<file path="src/rtl/strhw_msg_sequencer.sv">
// Message sequencer: packs 64-bit message words into 512-bit blocks and drives the hash core handshake.
// Latency: a block is offered to the core one cycle after it closes; the hash appears one cycle after core DONE.
// Backpressure: s_ready_o is high only while filling a block; the result is held until m_hash_ready_i.
//
// Ports:
//   clk_i / rst_i                                clock, asynchronous active-high reset
//   s_data_i/s_valid_i/s_ready_o/s_last_i        message word stream (byte b at [8b+7:8b])
//   s_bytes_i, s_hash_size_i                     valid bytes of last word; hash size (taken on first word)
//   m_hash_o/m_hash_size_o/m_hash_valid_o/_ready result port
//   core_*                                       strhw_control_logic trg/state handshake and data
//   error_o                                      sticky watchdog error

package strhw_msg_sequencer_pkg;
    typedef enum logic [1:0] {
        CLEAR = 2'd0,
        BUSY  = 2'd1,
        READY = 2'd2,
        DONE  = 2'd3
    } state_t;
endpackage

module strhw_msg_sequencer
    import strhw_msg_sequencer_pkg::*;
#(
    parameter int unsigned TIMEOUT_CYCLES = 65535
) (
    input  logic         clk_i,
    input  logic         rst_i,
    input  logic [63:0]  s_data_i,
    input  logic         s_valid_i,
    output logic         s_ready_o,
    input  logic         s_last_i,
    input  logic [3:0]   s_bytes_i,
    input  logic         s_hash_size_i,
    output logic [511:0] m_hash_o,
    output logic         m_hash_size_o,
    output logic         m_hash_valid_o,
    input  logic         m_hash_ready_i,
    input  state_t       core_state_i,
    output logic         core_trg_o,
    output logic [511:0] core_block_o,
    output logic [6:0]   core_block_size_o,
    output logic         core_hash_size_o,
    input  logic [511:0] core_hash_i,
    output logic         error_o
);

    localparam int CW = (TIMEOUT_CYCLES > 0) ? $clog2(TIMEOUT_CYCLES + 1) : 1;
    localparam logic [CW-1:0] LP_TIMEOUT = CW'(TIMEOUT_CYCLES);
    localparam logic [CW-1:0] LP_CNT_MAX = '1;

    typedef enum logic [2:0] {
        S_INIT, S_FILL, S_DISP_WAIT, S_DISP_TRG, S_WAIT_DONE, S_RELEASE, S_HOLD, S_ERROR
    } fsm_t;

    fsm_t           r_state, w_state_nxt;
    logic [2:0]     r_word_cnt;
    logic [511:0]   r_block;
    logic [6:0]     r_size;
    logic           r_pend_zero;
    logic           r_first;
    logic           r_hash_size;
    logic           r_trg, w_trg_nxt;
    logic           r_ready;
    logic [511:0]   r_hash;
    logic           r_hash_vld, w_vld_nxt;
    logic           r_m_hash_size;
    logic           r_error;
    logic [CW-1:0]  r_wait_cnt;

    logic           w_accept;
    logic           w_close;
    logic [3:0]     w_bytes_eff;
    logic [63:0]    w_word_masked;
    logic [6:0]     w_size_acc;
    logic           w_wait_state;
    logic           w_timeout;
    logic           w_clr_block;
    logic           w_zero_dispatch;
    logic           w_capture;

    // r_ready is only ever set while the FSM is in FILL, so it doubles as the accept qualifier.
    assign w_accept    = s_valid_i & r_ready;
    assign w_close     = w_accept & (s_last_i | (r_word_cnt == 3'd7));
    // Non-last words always carry 8 bytes; out-of-range byte counts are clamped to a full word.
    assign w_bytes_eff = (s_last_i && (s_bytes_i < 4'd8)) ? s_bytes_i : 4'd8;
    assign w_size_acc  = {1'b0, r_word_cnt, 3'b000} + {3'b000, w_bytes_eff};

    always_comb begin
        w_word_masked = '0;
        for (int j = 0; j < 8; j++) begin
            if (4'(j) < w_bytes_eff) begin
                w_word_masked[8*j +: 8] = s_data_i[8*j +: 8];
            end
        end
    end

    assign w_wait_state = (r_state == S_INIT)      || (r_state == S_DISP_WAIT) ||
                          (r_state == S_DISP_TRG)  || (r_state == S_WAIT_DONE) ||
                          (r_state == S_RELEASE);
    assign w_timeout    = (TIMEOUT_CYCLES != 0) && w_wait_state && (r_wait_cnt == LP_TIMEOUT);

    // Next-state and control decode
    always_comb begin
        w_state_nxt     = r_state;
        w_trg_nxt       = r_trg;
        w_vld_nxt       = r_hash_vld;
        w_clr_block     = 1'b0;
        w_zero_dispatch = 1'b0;
        w_capture       = 1'b0;
        if (w_timeout) begin
            w_state_nxt = S_ERROR;
            w_trg_nxt   = 1'b0;
        end else begin
            case (r_state)
                S_INIT: begin
                    if (core_state_i == CLEAR) w_state_nxt = S_FILL;
                end
                S_FILL: begin
                    if (w_close) w_state_nxt = S_DISP_WAIT;
                end
                S_DISP_WAIT: begin
                    if ((core_state_i == CLEAR) || (core_state_i == READY)) begin
                        w_trg_nxt   = 1'b1;
                        w_state_nxt = S_DISP_TRG;
                    end
                end
                S_DISP_TRG: begin
                    if (core_state_i == BUSY) begin
                        w_trg_nxt   = 1'b0;
                        w_clr_block = 1'b1;
                        if (r_size < 7'd64) begin
                            w_state_nxt = S_WAIT_DONE;
                        end else if (r_pend_zero) begin
                            // Message was an exact multiple of 64 bytes: follow with an empty block.
                            w_zero_dispatch = 1'b1;
                            w_state_nxt     = S_DISP_WAIT;
                        end else begin
                            w_state_nxt = S_FILL;
                        end
                    end
                end
                S_WAIT_DONE: begin
                    if (core_state_i == DONE) begin
                        w_capture   = 1'b1;
                        w_vld_nxt   = 1'b1;
                        w_trg_nxt   = 1'b1;
                        w_state_nxt = S_RELEASE;
                    end
                end
                S_RELEASE: begin
                    if (r_hash_vld && m_hash_ready_i) w_vld_nxt = 1'b0;
                    if (core_state_i == CLEAR) begin
                        w_trg_nxt   = 1'b0;
                        w_state_nxt = S_HOLD;
                    end
                end
                S_HOLD: begin
                    if (!r_hash_vld) begin
                        w_state_nxt = S_FILL;
                    end else if (m_hash_ready_i) begin
                        w_vld_nxt   = 1'b0;
                        w_state_nxt = S_FILL;
                    end
                end
                S_ERROR: begin
                    w_trg_nxt = 1'b0;
                end
                default: begin
                    w_state_nxt = S_ERROR;
                    w_trg_nxt   = 1'b0;
                end
            endcase
        end
    end

    always_ff @(posedge clk_i or posedge rst_i) begin
        if (rst_i) begin
            r_state    <= S_INIT;
            r_trg      <= 1'b0;
            r_hash_vld <= 1'b0;
            r_ready    <= 1'b0;
            r_error    <= 1'b0;
            r_wait_cnt <= '0;
        end else begin
            r_state    <= w_state_nxt;
            r_trg      <= w_trg_nxt;
            r_hash_vld <= w_vld_nxt;
            r_ready    <= (w_state_nxt == S_FILL);
            r_error    <= r_error | (w_state_nxt == S_ERROR);
            // Restarts on every state change, so each wait state begins counting from zero.
            if (w_state_nxt != r_state) begin
                r_wait_cnt <= '0;
            end else if (r_wait_cnt != LP_CNT_MAX) begin
                r_wait_cnt <= r_wait_cnt + 1'b1;
            end
        end
    end

    // Block assembly, sizing and result capture
    always_ff @(posedge clk_i or posedge rst_i) begin
        if (rst_i) begin
            r_word_cnt    <= '0;
            r_block       <= '0;
            r_size        <= '0;
            r_pend_zero   <= 1'b0;
            r_first       <= 1'b1;
            r_hash_size   <= 1'b0;
            r_hash        <= '0;
            r_m_hash_size <= 1'b0;
        end else begin
            if (w_accept) begin
                if (r_word_cnt == 3'd0) begin
                    r_block <= {448'b0, w_word_masked};
                end else begin
                    r_block[{r_word_cnt, 6'b000000} +: 64] <= w_word_masked;
                end
                r_word_cnt <= w_close ? 3'd0 : r_word_cnt + 3'd1;
                r_size     <= w_size_acc;
                if (r_first) begin
                    r_hash_size <= s_hash_size_i;
                    r_first     <= 1'b0;
                end
                if (w_close && s_last_i && (r_word_cnt == 3'd7) && (w_size_acc == 7'd64)) begin
                    r_pend_zero <= 1'b1;
                end
            end
            if (w_clr_block) r_block <= '0;
            if (w_zero_dispatch) begin
                r_size      <= '0;
                r_pend_zero <= 1'b0;
            end
            if (w_capture) begin
                r_hash        <= core_hash_i;
                r_m_hash_size <= r_hash_size;
            end
            if ((r_state == S_HOLD) && (w_state_nxt == S_FILL)) r_first <= 1'b1;
        end
    end

    assign s_ready_o         = r_ready;
    assign m_hash_o          = r_hash;
    assign m_hash_size_o     = r_m_hash_size;
    assign m_hash_valid_o    = r_hash_vld;
    assign core_trg_o        = r_trg;
    assign core_block_o      = r_block;
    assign core_block_size_o = r_size;
    assign core_hash_size_o  = r_hash_size;
    assign error_o           = r_error;

endmodule

</file>
<file path="config.mk">
export PLATFORM = asap7
export DESIGN_NAME = strhw_msg_sequencer
export DESIGN_NICKNAME = d
export VERILOG_FILES = /design/src/rtl/strhw_msg_sequencer.sv
export SDC_FILE = /design/constraint.sdc
export NUM_CORES = 2
export LEC_CHECK = 0
export ABC_AREA = 1
export BUFFER_PORTS_ARGS = -buffer_cell BUFx2_ASAP7_75t_R
export CAP_MARGIN = 20
export CORE_AREA = 1.2 1.2 53.7 53.9
export CORNER = BC
export CTS_CLUSTER_SIZE = 14
export DETAILED_ROUTE_END_ITERATION = 6
export DIE_AREA = 0 0 54.9 55.1
export PLACE_DENSITY = 0.51
export RECOVER_POWER = 100
export SLEW_MARGIN = 10
export SYNTH_ARGS = -nofsm -noshare
export SYNTH_HDL_FRONTEND = slang
export SYNTH_SLANG_ARGS = --single-unit
</file>
<file path="constraint.sdc">
# times in ps, capacitances in fF
create_clock -name clk_i -period 3450 [get_ports clk_i]
set_input_delay 172.5 -clock clk_i [delete_from_list [all_inputs] [get_ports clk_i]]
set_output_delay 172.5 -clock clk_i [all_outputs]
set_load 2 [all_outputs]
</file>
# Word-level counts from Yosys, hierarchy flattened
# Cells that the tools add are included.
# totals
regBits	1061
in_bits	588
word_cells	140
out_inout_bits	1037
# op_classes
n_mux	56
add_sub_neg	4
reduce_logical	26
order_cmp	10
n_bitwise	5
n_eq_ne	23
shifts	2
# op_table
operator	n
$mux 512	3
$bwmux 512	1
$shift 64x11->512 const A	1
$shiftx 64x11->512	1
$mux 8	8
$mux 3	11
$mux 16	2
$mux 1	24
$pmux 3 s7	1
$eq 3x3->1 const B	6
$add 16x1->16 const B	1
$eq 16x16->1 const B	1
$lt 3x4->1 const A	4
$ne 16x16->1 const B	1
$mux 7	2
$ne 3x2->1 const B	4
$neg 9->11	1
$reduce_bool 2->1	5
$lt 1x4->1 const A	2
$lt 2x4->1 const A	2
$add 6x4->7	1
$eq 7x7->1 const B	1
$logic_and 1x1->1	7
$lt 7x7->1 const B	1
other kinds (23)	35

# Depth between registers and ports, before layout
# logic_depth
word_depth	10
ltp_mapped	13

# Worst setup path before layout
# OpenSTA, ideal clock, no wires.
# synth_path
path_kind	input port to flip-flop
start	input core_state_i[1]
end	register r_wait_cnt[0]
required_time_ps	3443.7
arrival_ps	355.8
setup_slack_ps	3087.9
cell_stages	11
path_buffers	2
cell_sequence	BUFx2 NAND2x1 NOR3x1 NOR2x1 NAND2x1 NOR3x1 NAND3x1 NAND2x1 NAND2x2 BUFx6f NOR2x2
# synth_via
elab_chain_cells	7
elab_cells_between_ends	15
classes_between	eq/ne: 4; mux: 8; reduce/logical: 3
# synth_rtl
item	line	text
start: declaration	39	input state_t core_state_i,
$eq 2x2->1 / $logic_not 2->1 (equally long branches)	123, 117, 153	
$logic_or 1x1->1	123	if ((core_state_i == CLEAR) || (core_state_i == READY)) begin
$mux 3	123	
$pmux 3 s7 (*)	115	case (r_state)
$mux 3 (*)	111	if (w_timeout) begin
$ne 3x3->1 (*)	192	if (w_state_nxt != r_state) begin
$mux 16 / $reduce_bool 2->1 (equally long branches)	--	
end signal: assignment	195	r_wait_cnt <= r_wait_cnt + 1'b1;
end: declaration	69	logic [CW-1:0] r_wait_cnt;
# Every way passes the cells marked *; elsewhere a longest branch is shown, timed or not.
# A chain may end at the register's enable or synchronous reset.

# Worst setup path after layout
# layout_path
start	input s_valid_i
end	register r_block[89], in the netlist core_block_o[89]
# layout_via
elab_chain_cells	2
# layout_rtl
item	line	text
start: declaration	30	input logic s_valid_i,
$and 1x1->1	83	assign w_accept = s_valid_i & r_ready;
$reduce_bool 2->1 (no source line)	--	
end signal: assignment	214	r_block <= {448'b0, w_word_masked};
end signal: indexed assignment	216	r_block[{r_word_cnt, 6'b000000} +: 64] <= w_word_masked;
end: declaration	58	logic [511:0] r_block;
# Every way passes these cells.

==> impl.org <==
** Status
- Run status :: complete, but fails checks
- The checks that failed: capacitance limit, slew limit.

** Clocking
- In this run the deepest clock path goes through 3 buffers.
- The root buffer cell chosen for the clock tree is BUFx16f.
- Later-pin clock latency in the skew report :: 85 ps
- Gates resized during post-CTS repair numbered 0.
- In this run the number of H-tree levels came out at 3.
- Clock-pin slew was measured on the worst setup and hold paths at roughly 10 ps.
- The number of setup buffers added after CTS is 0.
- The number of hold buffers added after CTS was 0.
- Sinks on Clock Net :: ~1.1k
- TritonCTS built the clock tree.
- TritonCTS created 86 clock buffers.

** Route
- Routed length on M3 :: about 12000 um
- After detailed routing, the wire length on M2 is between 10000 and 15000 um.
- In the routed design, unresolved DRC markers number 0.
- The final route contains about 60k vias.
- The first detailed-routing pass took 4 iterations.
- Detailed routing placed a total of 5360 um of wire on M4.
- Detail-routed net length per standard cell :: around 3.7 um
- Summed over all layers, the routed wires come to approximately 30000 um.
- In this run, the number of DRC markers left after iteration 0 of detailed routing was 1402.
- Once detail routing completed, the nets flagged for antenna violations numbered 0.
- Ratio of routed vias to standard cells :: ~7.2

** Logic synthesis
- Counting instances in the post-synthesis netlist gives the leading cell types as INVx1, DFFASRHQNx1, AO21x1.
- Fraction of synthesized cell area taken by the top area cell type :: between 50% and 60%
- Number of storage elements in the synthesis netlist :: ~1.1k
- Counting flops with an async set or reset pin after synthesis yields a share of 100%.
- Most instantiated flip-flop cell in the synthesis netlist :: DFFASRHQNx1
- The share of the Yosys chip area taken by registers is between 50 and 60%.
- After synthesis, the mean cell area works out to 0.139 um2.
- Top cells by area in the synthesized netlist :: DFFASRHQNx1, AO21x1, INVx1
- Cell count after synthesis :: 5300
- Number of library cell types mapped by synthesis :: 39
- Of all cell types, the one taking the most synthesized area is DFFASRHQNx1.
- For this run, the number of Yosys warnings is 1.
- Most used standard cell by instance count after synthesis :: INVx1
- Cell area after synthesis :: between 700 and 800 um2

** Timing
- Worst-Margin Slew :: roughly 430 ps
- Based on the critical path, the design can be clocked at up to approximately 1200 MHz.
- Tmin final :: ~850 ps
- The total count of max-transition violations in the final report was 791.
- Setup violations remaining at the end of the flow were counted as 0.
- Setup repair after global routing left no endpoint under its margin.
- Final number of hold-violating endpoints :: 0
- After routing, the total negative slack on setup checks comes to 0 ps.
- Of the available clock period, the critical path in the final layout requires about a quarter.
- Across the routed clock network, the largest skew measured is roughly 12 ps.
- Measured against its own limit, the worst slew margin works out to -35.2%.

** GRT
- The first global-routing pass estimated roughly 40000 um of wire.
- Largest net degree at the start of global routing :: 128
- For this run, the total global-route usage over all layers was measured as about an eighth.
- Number of global-route vias before repair :: 51.9k
- Total grt overflow :: 0

** Die
- Die Y :: 55.1 um
- The floorplan step set the die width to roughly 55 um.
- Effective utilization at floorplan :: between 20 and 30%
- FP Rows :: 194
- Total Die Area :: 3020 um2
- Ports :: 1625
- Placeable core region :: roughly 2700 um2

** Finish
- Post-route cell area :: ~930 um2
- Post-layout instance count excluding filler cells :: around 8.4k
- Fraction of layout instances using a drive strength above 1 :: a little over a quarter
- At the end of the flow the core is filled with cells to approximately a third.
- Number of nets in the layout :: about 8.4k
- Antenna diodes :: 0
- P&R area growth vs syn :: 26.9%

** Placed design
- Number of placed instances, taps included :: between 8k and 9k
- The congestion estimate from routability-driven global placement came to approximately 0.63.
- The placed instances occupy a cell area of 897 um2.
- Input and output buffers added on the ports amount to 1624.
- DPL Wire Length :: around 24000 um

** Power
- Power spread over the standard cell area amounts to roughly 2500 nW/um2.
- VDD sags by at most around 0.67 mV.
- Post-layout total power :: around 2.3 mW
- Leakage power :: 424 nW

** Critical path
- Setup slack of the worst register-to-register path :: 2655 ps
- For the worst setup path, the data arrival time is 915 ps.
- Type of origin of the critical path :: primary input
- Maximum fanout along the worst path :: 55
- The worst setup path is captured at a register.
- The setup path with the least slack is of type in -> reg.
- For the worst setup path, the data required time is around 3500 ps.

** Min path
- The tightest min-delay check is of the reg -> reg type.

** Job
- Number of maximum-capacitance constraint violations :: 5
==> logic make-up (layout without fill, tap and decap cells) <==
kind of cell           after synthesis  count (layout)  share of synthesized area [%]
AND/OR/NAND/NOR                   1629            1629                           19.8
buffers and inverters             1515            2963                           10.9
AO/OA/AOI/OAI                     1083            1083                           14.4
flip-flops                        1061            1061                           54.6
XOR/XNOR                            11              11                          0.240
other                                1            1061                        0.00594
==> flip-flops by register name, indices dropped and copies added (netlist names) <==
name and count:
core_hash_size_o 1, core_trg_o 1, error_o 1, core_block_size_o 7, core_block_o 512, m_hash_valid_o 1, r_state 3, m_hash_size_o 1
r_first 1, r_pend_zero 1, s_ready_o 1, r_wait_cnt 16, m_hash_o 512, r_word_cnt 3
==> cell type report <==
class | count | area (um2)
timing repair buffer | 1688 | 124
sequential | 1061 | 402
inverter | 1178 | 52.1
clock inverter | 10 | 3.27
tap | 584 | 17.0
clock buffer | 87 | 36.6
tie | 1061 | 46.4
multi-input combinational | 2723 | 253
fill | 13633 | 1810
==> layer usage <==
metal | GRT usage, % | part of all wire (%) | vias up
M3 | 19.6 | 40 | 5036
M7 | 0.124 | 0.12 | -
M1 | - | - | 20050
M6 | 0.732 | 0.55 | 14
M2 | 24.2 | 34 | 33676
M4 | 8.65 | 17 | 1348
M5 | 5.69 | 8.6 | 40
==> power breakdown <==
part / switching, mW / leakage (nW) / total, mW / internal (mW)
Clock: 0.193 / 40.1 / 0.521 / 0.328
Sequential: 0.0983 / 118 / 0.815 / 0.716
Combinational: 0.584 / 266 / 1.01 / 0.428
Total: 0.875 / 424 / 2.35 / 1.47
==> placed cells by master, fill, tap and decap left out, drive strengths merged <==
| cell type | netlist | final |
|---|---|---|
| BUF | 337 | 1775 |
| INV | 1178 | 1182 |
| DFFASRHQN | 1061 | 1061 |
| TIEHI | 1 | 1061 |
| AO21 | 782 | 782 |
| NOR2 | 534 | 534 |
| AND3 | 532 | 532 |
| NAND2 | 364 | 364 |
| OAI21 | 205 | 205 |
| AND2 | 112 | 112 |
| OAI22 | 64 | 64 |
| OR2 | 63 | 63 |
| AOI21 | 14 | 14 |
| NAND3 | 11 | 11 |
| NOR3 | 7 | 7 |
| XOR2 | 7 | 7 |
| OA21 | 6 | 6 |
| CKINVDC | 0 | 6 |
| AOI211 | 4 | 4 |
| XNOR2 | 4 | 4 |
| AO22 | 4 | 4 |
| OA211 | 2 | 2 |
| AND4 | 2 | 2 |
| OR4 | 2 | 2 |
| AND5 | 1 | 1 |
| OA22 | 1 | 1 |
| OR3 | 1 | 1 |
| AO32 | 1 | 1 |
==> stage by stage <==
stage,worst slack (ps),hold WS (ps)
2_1_floorplan,552,37.9
3_3_place_gp,2801,39.3
3_5_place_dp,2796,39.2
4_1_cts,2895,39.8
5_1_grt,2594,40.2
6_report,2604,39.8
==> worst paths after layout <==
| path | to | from | cells after the start |
|---|---|---|---|
| min reg2reg | core_block_o[316]$_DFFE_PP0P_ | core_block_o[316]$_DFFE_PP0P_ | 1 |
| min in group asynchronous | m_hash_o[55]$_DFFE_PP0P_ | rst_i | 2 |
| max reg2reg | core_block_o[89]$_DFFE_PP0P_ | s_ready_o$_DFF_PP0_ | 10 |
| max in group asynchronous | m_hash_o[480]$_DFFE_PP0P_ | rst_i | 5 |
| min | core_block_o[316]$_DFFE_PP0P_ | core_block_o[316]$_DFFE_PP0P_ | 1 |
| max | core_block_o[89]$_DFFE_PP0P_ | s_valid_i | 10 |
==> critical path, cell delays in order <==
cell and delay [ps]:
BUFx2 13, NAND2x1 38, INVx1 64, AND3x1 138
AOI21x1 44, NAND2x1 163, BUFx2 67, BUFx2 74
NOR2x1 21, AO21x2 23
No activity file was read; power rests on OpenSTA's default activity.
